**src/rtl/mm_order_scheduler_pkg.sv**
```systemverilog
// Shared types and price helpers for the market-making order scheduler.
// Price and position widths are fixed here and sized for the whole slice.
package mm_pkg;

    localparam int PRICE_W = 8;
    localparam int POS_W   = 8;

    typedef enum logic [1:0] {
        IDLE,
        ISSUE,
        WAIT_ACK,
        COOLDOWN
    } state_t;

    typedef enum logic {
        BUY  = 1'b0,
        SELL = 1'b1
    } side_t;

    typedef logic [PRICE_W-1:0]        price_t;
    typedef logic signed [POS_W-1:0]   pos_t;

    // Ask price: mid plus offset, clamped at the top of the price range.
    function automatic price_t price_sat_add(input price_t a, input price_t b);
        logic [PRICE_W:0] sum;
        sum = {1'b0, a} + {1'b0, b};
        return sum[PRICE_W] ? '1 : sum[PRICE_W-1:0];
    endfunction

    // Bid price: mid minus offset, clamped at zero.
    function automatic price_t price_sat_sub(input price_t a, input price_t b);
        return (a < b) ? '0 : price_t'(a - b);
    endfunction

endpackage

```
**src/rtl/mm_order_scheduler_if.sv**
```systemverilog
// Order/ack channel between the scheduler (master) and the exchange (slave).
interface mm_order_scheduler_if
    import mm_pkg::*;
();

    logic   ord_valid;
    logic   ord_ready;
    side_t  ord_side;
    price_t ord_price;
    logic   ack_valid;
    logic   ack_filled;

    modport master (
        output ord_valid, ord_side, ord_price,
        input  ord_ready, ack_valid, ack_filled
    );

    modport slave (
        input  ord_valid, ord_side, ord_price,
        output ord_ready, ack_valid, ack_filled
    );

endinterface

```
**src/rtl/mm_side_arbiter.sv**
```systemverilog
// Inventory-gated eligibility and round-robin side pick for a new order.
// When both sides qualify, the side opposite the last granted one wins.
module mm_side_arbiter
    import mm_pkg::*;
#(
    parameter int POS_LIMIT = 16
) (
    input  logic  buy_req,
    input  logic  sell_req,
    input  pos_t  position,
    input  side_t last_side,
    output logic  grant,
    output side_t side
);

    localparam pos_t LIMIT = pos_t'(POS_LIMIT);

    logic buy_ok;
    logic sell_ok;

    // Eligibility against the signed inventory window, then side choice.
    always_comb begin
        // NOTE: every signal written here gets a default first, so no latch is inferred.
        buy_ok  = buy_req  && (position < LIMIT);
        sell_ok = sell_req && (position > -LIMIT);
        grant   = buy_ok || sell_ok;
        side    = BUY;
        if (buy_ok && sell_ok) begin
            side = (last_side == SELL) ? BUY : SELL;
        end else if (sell_ok) begin
            side = SELL;
        end
    end

endmodule

```
**src/rtl/mm_order_scheduler.sv**
```systemverilog
// Market-making order scheduler: picks a side, prices off mid +/- half-spread,
// offers one order at a time, waits for ack or timeout, then cools down.
// The state named COOLDOWN is written mm_pkg::COOLDOWN because the cooldown
// length parameter shares its name.
module mm_order_scheduler
    import mm_pkg::*;
#(
    parameter int     POS_LIMIT   = 16,
    parameter price_t HALF_SPREAD = 8'h08,
    parameter int     COOLDOWN    = 4,
    parameter int     ACK_TIMEOUT = 32
) (
    input  logic   clk,
    input  logic   reset,
    input  logic   enable,
    input  logic   buy_req,
    input  logic   sell_req,
    input  price_t mid_price,
    mm_order_scheduler_if.master ord,
    output pos_t   position,
    output logic   busy,
    output logic   timeout_pulse
);

    localparam int TO_W = (ACK_TIMEOUT > 1) ? $clog2(ACK_TIMEOUT) : 1;
    localparam int CD_W = (COOLDOWN > 1) ? $clog2(COOLDOWN) : 1;
    localparam logic [TO_W-1:0] TO_LAST = TO_W'(ACK_TIMEOUT - 1);
    localparam logic [CD_W-1:0] CD_LAST = CD_W'((COOLDOWN > 0) ? COOLDOWN - 1 : 0);
    // With no cooldown the order completes straight back into IDLE.
    localparam state_t AFTER_ORDER = (COOLDOWN == 0) ? IDLE : mm_pkg::COOLDOWN;

    state_t            state;
    state_t            state_next;
    side_t             last_side;
    side_t             side_q;
    side_t             arb_side;
    price_t            price_q;
    logic              arb_grant;
    logic [TO_W-1:0]   to_cnt;
    logic [CD_W-1:0]   cd_cnt;
    logic              start;
    logic              accept;
    logic              ack_take;
    logic              expire;

    mm_side_arbiter #(
        .POS_LIMIT (POS_LIMIT)
    ) u_arbiter (
        .buy_req   (buy_req),
        .sell_req  (sell_req),
        .position  (position),
        .last_side (last_side),
        .grant     (arb_grant),
        .side      (arb_side)
    );

    assign ord.ord_valid = (state == ISSUE);
    assign ord.ord_side  = side_q;
    assign ord.ord_price = price_q;
    assign busy          = (state != IDLE);

    // Next-state decode and the single-cycle event strobes that drive the datapath.
    always_comb begin
        state_next = state;
        start      = 1'b0;
        accept     = 1'b0;
        ack_take   = 1'b0;
        expire     = 1'b0;
        unique case (state)
            IDLE: begin
                if (enable && arb_grant) begin
                    start      = 1'b1;
                    state_next = ISSUE;
                end
            end
            ISSUE: begin
                if (ord.ord_ready) begin
                    accept     = 1'b1;
                    state_next = WAIT_ACK;
                end
            end
            WAIT_ACK: begin
                // An ack on the expiry cycle wins over the timeout.
                if (ord.ack_valid) begin
                    ack_take   = 1'b1;
                    state_next = AFTER_ORDER;
                end else if (to_cnt == TO_LAST) begin
                    expire     = 1'b1;
                    state_next = AFTER_ORDER;
                end
            end
            mm_pkg::COOLDOWN: begin
                if (cd_cnt == CD_LAST) begin
                    state_next = IDLE;
                end
            end
            default: state_next = IDLE;
        endcase
    end

    // State register.
    always_ff @(posedge clk or posedge reset) begin
        // NOTE: sequential state is updated with non-blocking assignments only.
        if (reset) begin
            state <= IDLE;
        end else begin
            state <= state_next;
        end
    end

    // Order latch, round-robin history, inventory, timeout and cooldown counters.
    always_ff @(posedge clk or posedge reset) begin
        if (reset) begin
            side_q        <= BUY;
            price_q       <= '0;
            last_side     <= SELL;
            position      <= '0;
            timeout_pulse <= 1'b0;
            to_cnt        <= '0;
            cd_cnt        <= '0;
        end else begin
            timeout_pulse <= expire;

            if (start) begin
                side_q    <= arb_side;
                last_side <= arb_side;
                price_q   <= (arb_side == BUY) ? price_sat_sub(mid_price, HALF_SPREAD)
                                               : price_sat_add(mid_price, HALF_SPREAD);
            end

            if (accept) begin
                to_cnt <= '0;
            end else if (state == WAIT_ACK) begin
                to_cnt <= to_cnt + 1'b1;
            end

            if (ack_take && ord.ack_filled) begin
                position <= (side_q == BUY) ? position + pos_t'(1) : position - pos_t'(1);
            end

            if (state == mm_pkg::COOLDOWN) begin
                cd_cnt <= cd_cnt + 1'b1;
            end else begin
                cd_cnt <= '0;
            end
        end
    end

endmodule

```
**src/flat_wrapper.sv**
```systemverilog
// flat-port wrapper written by rule: the top's interface ports become plain ports
module mm_order_scheduler_flat import mm_pkg::*;
#(
    parameter int     POS_LIMIT   = 16,
    parameter price_t HALF_SPREAD = 8'h08,
    parameter int     COOLDOWN    = 4,
    parameter int     ACK_TIMEOUT = 32
)
  (clk, reset, enable, buy_req, sell_req, mid_price, position, busy, timeout_pulse, ord_ord_valid, ord_ord_side, ord_ord_price, ord_ord_ready, ord_ack_valid, ord_ack_filled);
  mm_order_scheduler_if ord_i ();
  input  logic clk;
  input  logic reset;
  input  logic enable;
  input  logic buy_req;
  input  logic sell_req;
  input  price_t mid_price;
  output pos_t position;
  output logic busy;
  output logic timeout_pulse;
  output wire logic [$bits(ord_i.ord_valid)-1:0] ord_ord_valid;
  output wire logic [$bits(ord_i.ord_side)-1:0] ord_ord_side;
  output wire logic [$bits(ord_i.ord_price)-1:0] ord_ord_price;
  input wire logic [$bits(ord_i.ord_ready)-1:0] ord_ord_ready;
  input wire logic [$bits(ord_i.ack_valid)-1:0] ord_ack_valid;
  input wire logic [$bits(ord_i.ack_filled)-1:0] ord_ack_filled;
  assign ord_ord_valid = ord_i.ord_valid;
  assign ord_ord_side = ord_i.ord_side;
  assign ord_ord_price = ord_i.ord_price;
  assign ord_i.ord_ready = ord_ord_ready;
  assign ord_i.ack_valid = ord_ack_valid;
  assign ord_i.ack_filled = ord_ack_filled;
  mm_order_scheduler #(.POS_LIMIT(POS_LIMIT), .HALF_SPREAD(HALF_SPREAD), .COOLDOWN(COOLDOWN), .ACK_TIMEOUT(ACK_TIMEOUT)) u_core (.clk(clk), .reset(reset), .enable(enable), .buy_req(buy_req), .sell_req(sell_req), .mid_price(mid_price), .ord(ord_i), .position(position), .busy(busy), .timeout_pulse(timeout_pulse));
endmodule
```
**config.mk**
```make
export PLATFORM = asap7
export DESIGN_NAME = mm_order_scheduler_flat
export DESIGN_NICKNAME = d
export VERILOG_FILES = /design/src/rtl/mm_order_scheduler_pkg.sv /design/src/rtl/mm_order_scheduler_if.sv /design/src/rtl/mm_side_arbiter.sv /design/src/rtl/mm_order_scheduler.sv /design/src/flat_wrapper.sv
export SDC_FILE = /design/constraint.sdc
export NUM_CORES = 1
export LEC_CHECK = 0
export ABC_AREA = 1
export BUFFER_PORTS_ARGS = -buffer_cell BUFx2_ASAP7_75t_R
export CELL_PAD_IN_SITES_DETAIL_PLACEMENT = 1
export CELL_PAD_IN_SITES_GLOBAL_PLACEMENT = 1
export CORE_MARGIN = 0.75
export CORE_UTILIZATION = 42
export CORNER = TC
export CTS_BUF_LIST = BUFx4_ASAP7_75t_R BUFx8_ASAP7_75t_R
export DETAILED_ROUTE_END_ITERATION = 7
export PLACE_DENSITY_LB_ADDON = 0.1
export SYNTH_ARGS = -nofsm -noshare
export SYNTH_HDL_FRONTEND = slang
export SYNTH_HIERARCHICAL = 1
export SYNTH_MINIMUM_KEEP_SIZE = 0
export SYNTH_SLANG_ARGS = --single-unit
```
**constraint.sdc**
```tcl
# times in ps, capacitances in fF
create_clock -name clk -period 260 [get_ports clk]
set_input_delay 13 -clock clk [delete_from_list [all_inputs] [get_ports clk]]
set_output_delay 13 -clock clk [all_outputs]
set_load 1 [all_outputs]
```
==> summary.txt, run 1 <==
STA
  • Final worst clock skew: 3.728 ps
  • Final Max Slew Viols: 0
  • Post-Route Setup TNS: -198.1 ps
  • Rel. slew slack: 70.77%
  • Fin. Hold Viols: 1
  • Worst-margin pin slew: 93.53 ps
  • Fmax: 3544 MHz
  • Final-report setup violation count: 15
  • Worst hold slack: -1.260 ps
  • Part of the cycle the worst path needs: 108.5%
  • RSZ-0062 raised after global routing: yes
  • Final worst slack: -22.20 ps
  • Fin crit period: 282.2 ps

Route
  • DRC Markers: 0
  • Via count: 2,238
  • Final wirelength: 614 um
  • Iter 0 DRT Violations: 32
  • Vias per cell: 5.485
  • M4 routed WL: 26 um
  • Routed wire per std cell: 1.505 um
  • WL M3: 336 um
  • Antenna-violating nets left: 0
  • M2 WL: 234 um
  • First drt pass iteration count: 3

Finish
  • Synth-to-Final Area Change: 36.53%
  • Final instance area: 40.43 um2
  • Proportion of layout cells with a drive suffix above 1: 44.54%
  • Register area: 10.61 um2
  • Multi-input logic area: 16.05 um2
  • Commonest non-fill, non-tap cell in the layout: BUFx2
  • Fillers: 553
  • Diodes inserted: 0
  • Final Core Density: 59.63%
  • NumNets Final: 366
  • Most frequent cells in the layout: BUFx2, BUFx3, INVx1, DFFASRHQNx1, TIEHIx1

Synthesis
  • Post-synthesis adder-cell area fraction: 0.6893%
  • Seq cells post-synth: 28
  • Mapped Avg Cell Area: 0.1299 um2
  • Simple-Gate Fraction of Synth Area: 26.78%
  • Xor and xnor area share after synthesis: 7.090%
  • Compound-cell area share of the yosys netlist: 19.05%
  • Synth Cell Area: 29.61 um2
  • Dominant combinational cell family by area after synthesis: simple AND/OR/NAND/NOR gates
  • Unique masters post-synth: 33
  • Sequential share of the synthesized area: 35.84%
  • Yosys warns: 34
  • Post-Synthesis Cells: 228

Global route
  • GR Util M4: 1.614%
  • Largest net degree at the start of global routing: 29
  • Total track usage: 8.085%
  • Total grt overflow: 0
  • GR peak layer: M3
  • First-pass GRT wire length: 1026 um
  • Vias in the first global route: 2,255
  • M3 Use GR: 18.05%
  • M2 Use GR: 17.35%

Place
  • Gpl congestion: 0.5338
  • Post-place instance area: 37.27 um2
  • PortBufs: 35
  • Detailed placer's ending HPWL: 476.4 um
  • Worst slack, placed: -22.03 ps

Critical path
  • Maximum fanout along the worst path: 3
  • Worst Path Arrival: 323 ps
  • Largest stage delay on the critical path: 74 ps
  • Worst Setup EP: u_core/state[0]
  • Worst setup path start: u_core/position[0]
  • CP Launch Type: register
  • Critical path required time: 301 ps
  • CP Class: register to register
  • CP max stage cell: DFFASRHQNx1
  • Endpoint class of the critical path: register
  • Start of the worst register-to-register path: u_core/position[0]
  • Worst R2R Path Depth: 11
  • Capturing point of the worst reg2reg path: u_core/state[0]
  • CP cell instances: INVx2 -> NOR2x1 -> AND2x2 -> OAI21x1 -> NAND2x2 -> NAND2x2 -> AO21x1 -> NAND2x1 -> AOI21x1 -> NAND2x1 -> XOR2x2
  • Reg2reg setup slack: -22 ps

Floorplanning
  • Die area: 97.93 um2
  • Initial Util: 43.68%
  • Placement Rows: 30
  • Core Box Area: 67.80 um2
  • Chip Width: 9.896 um
  • Boundary Pins: 36
  • Die Height: 9.896 um

Worst hold path
  • Worst hold path class: input port to asynchronous set/reset pin

Outcome
  • Outcome: finished with violations
  • Failing checks: hold timing, setup timing

Power
  • Switching Fraction: 42.16%
  • Logic pwr share: 69.9%
  • Leak: 30.25 nW
  • Maximum VDD drop: 4554 uV
  • Clock power frac: 6.4%
  • Seq pwr share: 23.8%
  • P_sw: 0.4274 mW
  • Power Dens Cells: 25,070 mW/mm2
  • Cell-internal power: 0.5862 mW

Clock tree
  • Clock buffer count from CTS: 3
  • TritonCTS clock tree: done
  • Clk Latency, worst-skew pair: 56 ps
  • Clock Path Buffers: 2
  • Sink Count: 28
  • CTS H-tree lvls: 1
  • CTS root buf: BUFx4
  • Reg clk slew, reported paths: 31 ps

Run
  • Max_cap viols: 0
worst max-delay path, delay by kind of cell (launching register included):
kind / cells / cell delay, ps
xor+xnor: 1 / 33
flops: 1 / 74
compound gates: 3 / 58
simple gates: 6 / 86
buf+inv: 1 / 15
worst min-delay path by stage:
stage                                    endpoint
after floorplan           u_core/ord.ord_price[0]
final                     u_core/ord.ord_price[7]
after global placement    u_core/ord.ord_price[2]
after detailed placement  u_core/ord.ord_price[2]
after global routing      u_core/ord.ord_price[7]
after CTS                 u_core/ord.ord_price[7]
power by group through the flow:
stage / Clock (mW) / Sequential (mW) / Combinational (mW)
floorplan: 0 / 0.242 / 0.485
global placement: 0 / 0.245 / 0.636
detailed placement: 0 / 0.246 / 0.642
CTS: 0.0652 / 0.243 / 0.680
global route: 0.0684 / 0.244 / 0.749
finish: 0.0645 / 0.241 / 0.708
cells in the mapped netlist:
| cell type | n | share of area, % |
|---|---|---|
| NAND2x1 | 17 | 5.0 |
| AO21x2 | 3 | 1.0 |
| BUFx6f | 3 | 1.5 |
| NAND3x1 | 3 | 1.6 |
| INVx3 | 3 | 0.74 |
| NAND2x2 | 6 | 3.0 |
| AOI21x1 | 11 | 4.3 |
| AO32x1 | 4 | 1.6 |
| XNOR2x2 | 1 | 0.54 |
| AND2x2 | 8 | 2.4 |
| INVx2 | 4 | 0.79 |
| OAI21x1 | 8 | 3.2 |
| NOR2x1 | 25 | 7.4 |
| OAI22x1 | 4 | 2.0 |
| OR4x1 | 1 | 0.34 |
| AND3x1 | 8 | 2.4 |
| OR3x1 | 3 | 0.89 |
| OA21x2 | 5 | 1.7 |
| AND3x4 | 1 | 0.69 |
| AO21x1 | 13 | 3.8 |
| OR2x2 | 2 | 0.59 |
| DFFASRHQNx1 | 28 | 36 |
| BUFx12f | 1 | 0.89 |
| AND2x4 | 1 | 0.49 |
| NOR2x2 | 2 | 0.98 |
| AOI22x1 | 2 | 0.98 |
| TIEHIx1 | 1 | 0.15 |
| XOR2x1 | 1 | 0.59 |
| AO22x1 | 1 | 0.44 |
| XOR2x2 | 11 | 6.0 |
| INVx1 | 44 | 6.5 |
| NOR3x1 | 2 | 1.1 |
| FAx1 | 1 | 0.69 |
registers in the layout, summed over array words and instances (netlist names):
register,cells
u_core/ord.ord_side,1
u_core/last_side,1
u_core/timeout_pulse,1
u_core/state,2
u_core/ord.ord_price,8
u_core/position,8
u_core/cd_cnt,2
u_core/to_cnt,5
cells by family (layout without fill, tap and decap cells):
group,count (synthesis),count (layout)
flops,28,28
xor+xnor,13,13
fa+ha+maj,1,1
other cells,1,28
simple gates,79,79
buf+inv,55,148
compound gates,51,51
final cells by class:
| type | instances | share of cell area [%] |
|---|---|---|
| inverters | 51 | 6.239 |
| repair buffers | 93 | 19.51 |
| well taps | 60 | 4.327 |
| clock buffers | 3 | 0.7573 |
| clock inverters | 1 | 0.1803 |
| multi-input cells | 144 | 39.70 |
| flip-flops and latches | 28 | 26.25 |
| tie cells | 28 | 3.029 |
stage by stage:
step	cells	power (mW)
floorplan	255	0.7263
global placement	376	0.8809
detailed placement	376	0.8874
CTS	402	0.9883
global route	408	1.062
finish	408	1.014
repair_timing:
item / 4_1_cts / 5_1_grt
endpoints found under the setup margin: 15 / 18
gates resized for setup: 9 / 3
hold buffers: 14 / 0
pin swaps: 12 / 7
setup buffers: 9 / 6
endpoints found under the hold margin: 41 / 0
metal layers:
metal	vias to the layer above	part of all wire [%]
M1	920	-
M2	1238	38
M3	59	55
M4	21	4.2
M5	0	2.8
M6	0	0
M7	-	0
Power figures use the tool's default switching activity.
==> run 2: changes to the inputs <==
--- a/config.mk
+++ b/config.mk
@@ -5,12 +5,11 @@
 export SDC_FILE = /design/constraint.sdc
 export NUM_CORES = 1
 export LEC_CHECK = 0
-export ABC_AREA = 1
 export BUFFER_PORTS_ARGS = -buffer_cell BUFx2_ASAP7_75t_R
 export CELL_PAD_IN_SITES_DETAIL_PLACEMENT = 1
 export CELL_PAD_IN_SITES_GLOBAL_PLACEMENT = 1
 export CORE_MARGIN = 0.75
-export CORE_UTILIZATION = 42
+export CORE_UTILIZATION = 49
 export CORNER = TC
 export CTS_BUF_LIST = BUFx4_ASAP7_75t_R BUFx8_ASAP7_75t_R
 export DETAILED_ROUTE_END_ITERATION = 7
==> constraint.sdc (replaced) <==
# times in ps, capacitances in fF
create_clock -name clk -period 330 [get_ports clk]
set_input_delay 16.5 -clock clk [delete_from_list [all_inputs] [get_ports clk]]
set_output_delay 16.5 -clock clk [all_outputs]
set_load 1 [all_outputs]
==> run 2 against run 1 <==
  * The flow now finishes without violations
  * Non-clock buffer count decreased by 37
  * Sequential power fell by 13%
  * First-iteration DRC count is 47% higher
  * Final area down 19%
  * Fmax fell by 12%
  * Sequential share of layout area rose by 6.3 points
==> summary.txt, run 2 <==
Outcome
  • Outcome: complete, no violations

Finish
  • Diodes inserted: 0
  • Final instance area: 32.63 um2
  • Final Core Density: 64.24%
  • Most frequent cells in the layout: BUFx2, INVx1, DFFASRHQNx1, TIEHIx1, BUFx3
  • Synth-to-Final Area Change: 26.44%
  • Finished Layout Cells: 324
  • NumNets Final: 290
  • Commonest non-fill, non-tap cell in the layout: BUFx2
  • Proportion of layout cells with a drive suffix above 1: 40.44%

Clock tree
  • # Post-CTS Setup Buffers: 0
  • Post-CTS Hold Buffers: 4
  • CTS H-tree lvls: 1
  • CTS root buf: BUFx4
  • Clock Path Buffers: 2
  • TritonCTS clock tree: done
  • Sink Count: 28
  • Clk Latency, worst-skew pair: 56 ps
  • # resized after CTS: 0
  • Reg clk slew, reported paths: 30 ps
  • Clock buffer count from CTS: 3

Critical path
  • CP max stage cell: DFFASRHQNx1
  • Worst R2R Path Depth: 8
  • Most frequent CP cell: OR4x1
  • Reg2reg setup slack: 9 ps
  • Capturing point of the worst reg2reg path: u_core/ord.ord_price[1]
  • Largest stage delay on the critical path: 78 ps
  • Endpoint class of the critical path: register
  • CP Class: register to register
  • Critical path required time: 383 ps
  • Maximum fanout along the worst path: 5
  • CP Launch Type: register
  • Start of the worst register-to-register path: u_core/position[1]
  • Buf/Inv on CP: 1
  • CP cell instances: INVx2 -> OR4x1 -> AOI22x1 -> AOI21x1 -> OR4x1 -> OR3x1 -> OA211x2 -> AO21x2
  • Worst Path Arrival: 374 ps
  • CP top delay family: simple AND/OR/NAND/NOR gates

Place
  • Post-place instance area: 31.86 um2
  • PortBufs: 35
  • Gpl congestion: 0.5500
  • Dpl cells: 316
  • Detailed placer's ending HPWL: 419.9 um
  • Worst slack, placed: 14.45 ps

Floorplanning
  • Boundary Pins: 36
  • Core Box Area: 50.80 um2
  • Chip Width: 8.757 um
  • Die Height: 8.757 um
  • Placement Rows: 26
  • Initial Util: 50.80%
  • Die area: 76.69 um2

Global route
  • Vias in the first global route: 1,970
  • Total track usage: 9.038%
  • Total grt overflow: 0
  • Largest net degree at the start of global routing: 18
  • First-pass GRT wire length: 892 um

Route
  • Via count: 2,006
  • Iter 0 DRT Violations: 47
  • Antenna-violating nets left: 0
  • First drt pass iteration count: 3
  • Final wirelength: 534 um
  • Vias per cell: 6.191
  • DRC Markers: 0
  • Routed wire per std cell: 1.648 um

Synthesis
  • Seq cells post-synth: 28
  • Synth area leaders: DFFASRHQNx1, INVx1, OA21x2
  • Most common flop cell mapped by yosys: DFFASRHQNx1
  • Synth area leader: DFFASRHQNx1
  • Synth Cell Area: 25.81 um2
  • Sequential share of the synthesized area: 41.13%
  • FFs w/ async S/R, synth: 100.0%
  • Unique masters post-synth: 32
  • Synth cell count leaders: INVx1, DFFASRHQNx1, OA21x2
  • Most frequent cell after synthesis: INVx1
  • Yosys warns: 34
  • Mapped Avg Cell Area: 0.1337 um2
  • Top cell type's share of synthesized area: 41.13%
  • Post-Synthesis Cells: 193

Power
  • Clock power frac: 9.8%
  • Switching Fraction: 38.26%
  • Leak: 23.25 nW
  • P_sw: 0.2230 mW
  • Logic pwr share: 54.3%
  • Tot Pwr: 0.5828 mW
  • Power Dens Cells: 17,860 mW/mm2
  • Seq pwr share: 36.0%
  • Maximum VDD drop: 3694 uV
  • Cell-internal power: 0.3598 mW

STA
  • Final worst clock skew: 4.298 ps
  • Worst-margin pin slew: 147.8 ps
  • Part of the cycle the worst path needs: 97.31%
  • Final-report setup violation count: 0
  • RSZ-0062 raised after global routing: no
  • Fin. Hold Viols: 0
  • Final Max Slew Viols: 0
  • Rel. slew slack: 53.82%
  • Post-Route Setup TNS: 0 ps
  • Fmax: 3114 MHz
  • Fin crit period: 321.1 ps
  • Final worst slack: 8.873 ps
  • Worst hold slack: 5.834 ps

Run
  • Max_cap viols: 0

Worst hold path
  • Beginning of the worst hold path: ord_ord_ready
  • Worst hold path class: input port to register
  • Hold EP: u_core/to_cnt[1]
  • Hold path cells: 4
[run 2: cell types whose count changed after synthesis, sizes merged, moves of 4 or more]
cell / previous run / this run
AO21: 16 / 8
AOI21: 11 / 4
BUF: 4 / 8
INV: 51 / 37
NAND2: 23 / 5
NOR2: 27 / 6
OA21: 5 / 14
OA211: 0 / 6
OAI22: 4 / 0
OR3: 3 / 10
OR4: 1 / 9
XNOR2: 1 / 8
XOR2: 12 / 2
[run 2: how the worst max path moves through the flow]
| stage | start | to | slack [ps] | cells after the start |
|---|---|---|---|---|
| finish | u_core/position[1] | u_core/ord.ord_price[1] | 9 | 8 |
| global route | u_core/position[1] | u_core/ord.ord_price[1] | 0.8 | 8 |
| CTS | u_core/position[1] | u_core/ord.ord_price[1] | 11 | 8 |
| detailed placement | u_core/position[1] | u_core/ord.ord_price[1] | 14 | 8 |
| global placement | u_core/position[1] | u_core/ord.ord_price[1] | 18 | 8 |
| floorplan | u_core/position[3] | u_core/ord.ord_price[0] | -10 | 9 |
[run 2: cell families after synthesis]
family / Yosys count / synth area share, %
buf+inv: 45 / 9.096
compound gates: 45 / 19.49
simple gates: 63 / 23.11
other cells: 1 / 0.1695
fa+ha+maj: 1 / 0.7910
xor+xnor: 10 / 6.215
flops: 28 / 41.13
[run 2: tightest hold or removal path: cells and delay by family]
family / cells / cell delay [ps]
AOI/OAI and AO/OA: 2 / 40
buffers and inverters: 2 / 23
[run 2: metal layers]
| layer | global-route usage, % | up-vias | wire, um |
|---|---|---|---|
| M7 | 0 | - | 0 |
| M6 | 0 | 0 | 0 |
| M5 | 2.368 | 0 | 18 |
| M4 | 2.576 | 21 | 40 |
| M3 | 18.47 | 96 | 260 |
| M2 | 20.57 | 1107 | 214 |
| M1 | - | 782 | - |
[run 2: power by group through the flow]
stage               clock [mW]  combinational, mW  sequential, mW
finish                  0.0569              0.316           0.210
global route            0.0607              0.333           0.214
CTS                     0.0574              0.317           0.210
detailed placement           0              0.315           0.214
global placement             0              0.311           0.212
floorplan                    0              0.228           0.212
[run 2: layout make-up]
type	instances	area (um2)
well taps	52	1.516
multi-input cells	119	12.80
inverters	37	1.662
clock buffers	4	0.4811
repair buffers	56	4.330
flip-flops and latches	28	10.61
fillers	415	18.17
tie cells	28	1.225
==> run 3: changes to the inputs <==
--- a/config.mk
+++ b/config.mk
@@ -9,7 +9,7 @@
 export CELL_PAD_IN_SITES_DETAIL_PLACEMENT = 1
 export CELL_PAD_IN_SITES_GLOBAL_PLACEMENT = 1
 export CORE_MARGIN = 0.75
-export CORE_UTILIZATION = 49
+export CORE_UTILIZATION = 46
 export CORNER = TC
 export CTS_BUF_LIST = BUFx4_ASAP7_75t_R BUFx8_ASAP7_75t_R
 export DETAILED_ROUTE_END_ITERATION = 7
==> constraint.sdc (replaced) <==
# times in ps, capacitances in fF
create_clock -name clk -period 320 [get_ports clk]
set_input_delay 16 -clock clk [delete_from_list [all_inputs] [get_ports clk]]
set_output_delay 16 -clock clk [all_outputs]
set_load 1 [all_outputs]
==> run 3 against run 2 <==
  * Largest cell class unchanged
  * Sequential power increased by 4%
  * Via count increased by 2.6%
  * Non-clock buffer count increased by 8
  * Register-to-register slack got worse by 4 ps
  * Worst hold slack got worse by 0.44 ps
  * Final area increased by 2.6%
==> summary.txt, run 3 (synthesis results as in run 2) <==
STA
  • Fin crit period: 315.4 ps
  • Part of the cycle the worst path needs: 98.55%
  • Final Max Slew Viols: 0
  • RSZ-0062 raised after global routing: yes
  • Post-Route Setup TNS: 0 ps
  • Worst-margin pin slew: 91.23 ps
  • Fin. Hold Viols: 0
  • Final-report setup violation count: 0
  • Fmax: 3171 MHz
  • Final worst clock skew: 3.539 ps
  • Rel. slew slack: 71.49%
  • Final worst slack: 4.649 ps

Worst hold path
  • Hold path cells: 4
  • Beginning of the worst hold path: ord_ord_ready
  • Hold EP: u_core/to_cnt[1]
  • Worst hold path class: input port to register

Critical path
  • Capturing point of the worst reg2reg path: u_core/ord.ord_price[0]
  • Maximum fanout along the worst path: 4
  • Critical path required time: 373 ps
  • Worst Path Arrival: 368 ps
  • Endpoint class of the critical path: register
  • Worst R2R Path Depth: 8
  • Largest stage delay on the critical path: 67 ps
  • CP max stage cell: DFFASRHQNx1
  • Worst setup path start: u_core/position[0]
  • Reg2reg setup slack: 5 ps
  • CP Class: register to register
  • CP Launch Type: register
  • CP cell instances: INVx2 -> OR4x1 -> AOI22x1 -> AOI21x1 -> OR4x1 -> OR3x1 -> OA211x2 -> AO21x2
  • Most frequent CP cell: OR4x1
  • Start of the worst register-to-register path: u_core/position[0]

Finish
  • Commonest non-fill, non-tap cell in the layout: BUFx2
  • Most frequent cells in the layout: BUFx2, INVx1, DFFASRHQNx1, TIEHIx1, BUFx3
  • Synth-to-Final Area Change: 29.72%
  • NumNets Final: 298
  • Fillers: 443
  • Proportion of layout cells with a drive suffix above 1: 43.37%
  • Final instance area: 33.48 um2
  • Diodes inserted: 0

Route
  • Vias per cell: 6.183
  • Iter 0 DRT Violations: 42
  • Routed wire per std cell: 1.688 um
  • First drt pass iteration count: 3
  • Antenna-violating nets left: 0
  • Final wirelength: 562 um
  • Via count: 2,059
  • DRC Markers: 0

Floorplanning
  • Chip Width: 8.990 um
  • Placement Rows: 27
  • Die area: 80.82 um2
  • Die Height: 8.990 um
  • Initial Util: 47.50%
  • Core Box Area: 54.33 um2
  • Boundary Pins: 36

Global route
  • Total track usage: 8.923%
  • Largest net degree at the start of global routing: 21
  • Total grt overflow: 0
  • First-pass GRT wire length: 910 um
  • Vias in the first global route: 1,990

Clock tree
  • Clk Latency, worst-skew pair: 55 ps
  • Clock buffer count from CTS: 3
  • CTS H-tree lvls: 1
  • Sink Count: 28
  • CTS root buf: BUFx4
  • Reg clk slew, reported paths: 29 ps
  • TritonCTS clock tree: done
  • Clock Path Buffers: 2

Power
  • Power Dens Cells: 18,260 mW/mm2
  • Maximum VDD drop: 4430 uV
  • Leak: 24.76 nW

Place
  • PortBufs: 35
  • Post-place instance area: 32.18 um2
  • Gpl congestion: 0.5583
  • Detailed placer's ending HPWL: 428.3 um
  • Worst slack, placed: 2.635 ps

Outcome
  • Outcome: complete, no violations

Run
  • Max_cap viols: 0
==> run 3: final cells by class <==
cell class                      count  area [um2]  area share, %
Inverter                           37       1.706          5.096
Clock buffer                        3      0.3062         0.9146
Sequential cell                    28       10.61          31.71
Tap cell                           54       1.575          4.704
Timing Repair Buffer               64       5.132          15.33
Tie cell                           28       1.225          3.659
Multi-Input combinational cell    119       12.92          38.59
==> run 3: how the worst max path moves through the flow <==
stage | end | slack, ps | depth (start not counted)
2_1_floorplan | u_core/ord.ord_price[0] | -20 | 9
3_3_place_gp | u_core/ord.ord_price[1] | 8 | 9
3_5_place_dp | u_core/ord.ord_price[0] | 3 | 9
4_1_cts | u_core/ord.ord_price[0] | 0.3 | 8
5_1_grt | u_core/ord.ord_price[0] | -6 | 8
6_report | u_core/ord.ord_price[0] | 5 | 8
==> run 3: what timing repair did <==
action	CTS	global route
setup endpoints to repair	3	6
setup buffers	1	4
hold buffers	5	0
endpoints found under the hold margin	10	0
resized for setup	1	3
pin swaps	0	7
==> run 3: metrics by stage <==
stage,hold WS [ps],instances,power (mW),util [%]
4_1_cts,5.828,329,0.6031,60.74
6_report,5.391,333,0.6114,61.62
5_1_grt,6.899,333,0.6365,61.62
3_5_place_dp,36.07,320,0.5508,59.23
3_3_place_gp,35.46,320,0.5454,59.23
2_1_floorplan,24.13,220,0.4550,-
==> run 3: critical path, delay by kind of cell, from the launching register on <==
family,cells,cell delay [ps]
simple gates,3,130
compound gates,4,101
flops,1,67
buf+inv,1,12
==> run 3: power breakdown <==
part / switching, mW / total [mW] / leakage (nW) / internal (mW)
clock network: 0.0309 / 0.0482 / 0.358 / 0.0173
logic: 0.159 / 0.345 / 19.4 / 0.186
registers: 0.0466 / 0.218 / 4.99 / 0.171
total: 0.237 / 0.611 / 24.8 / 0.374
==> run 3: metal layers <==
layer	vias up	routed length, um	global-route usage, %
M1	797	-	-
M6	0	0	0
M5	0	16	2.037
M4	25	35	2.257
M3	87	296	18.97
M7	-	0	0
M2	1150	214	19.82
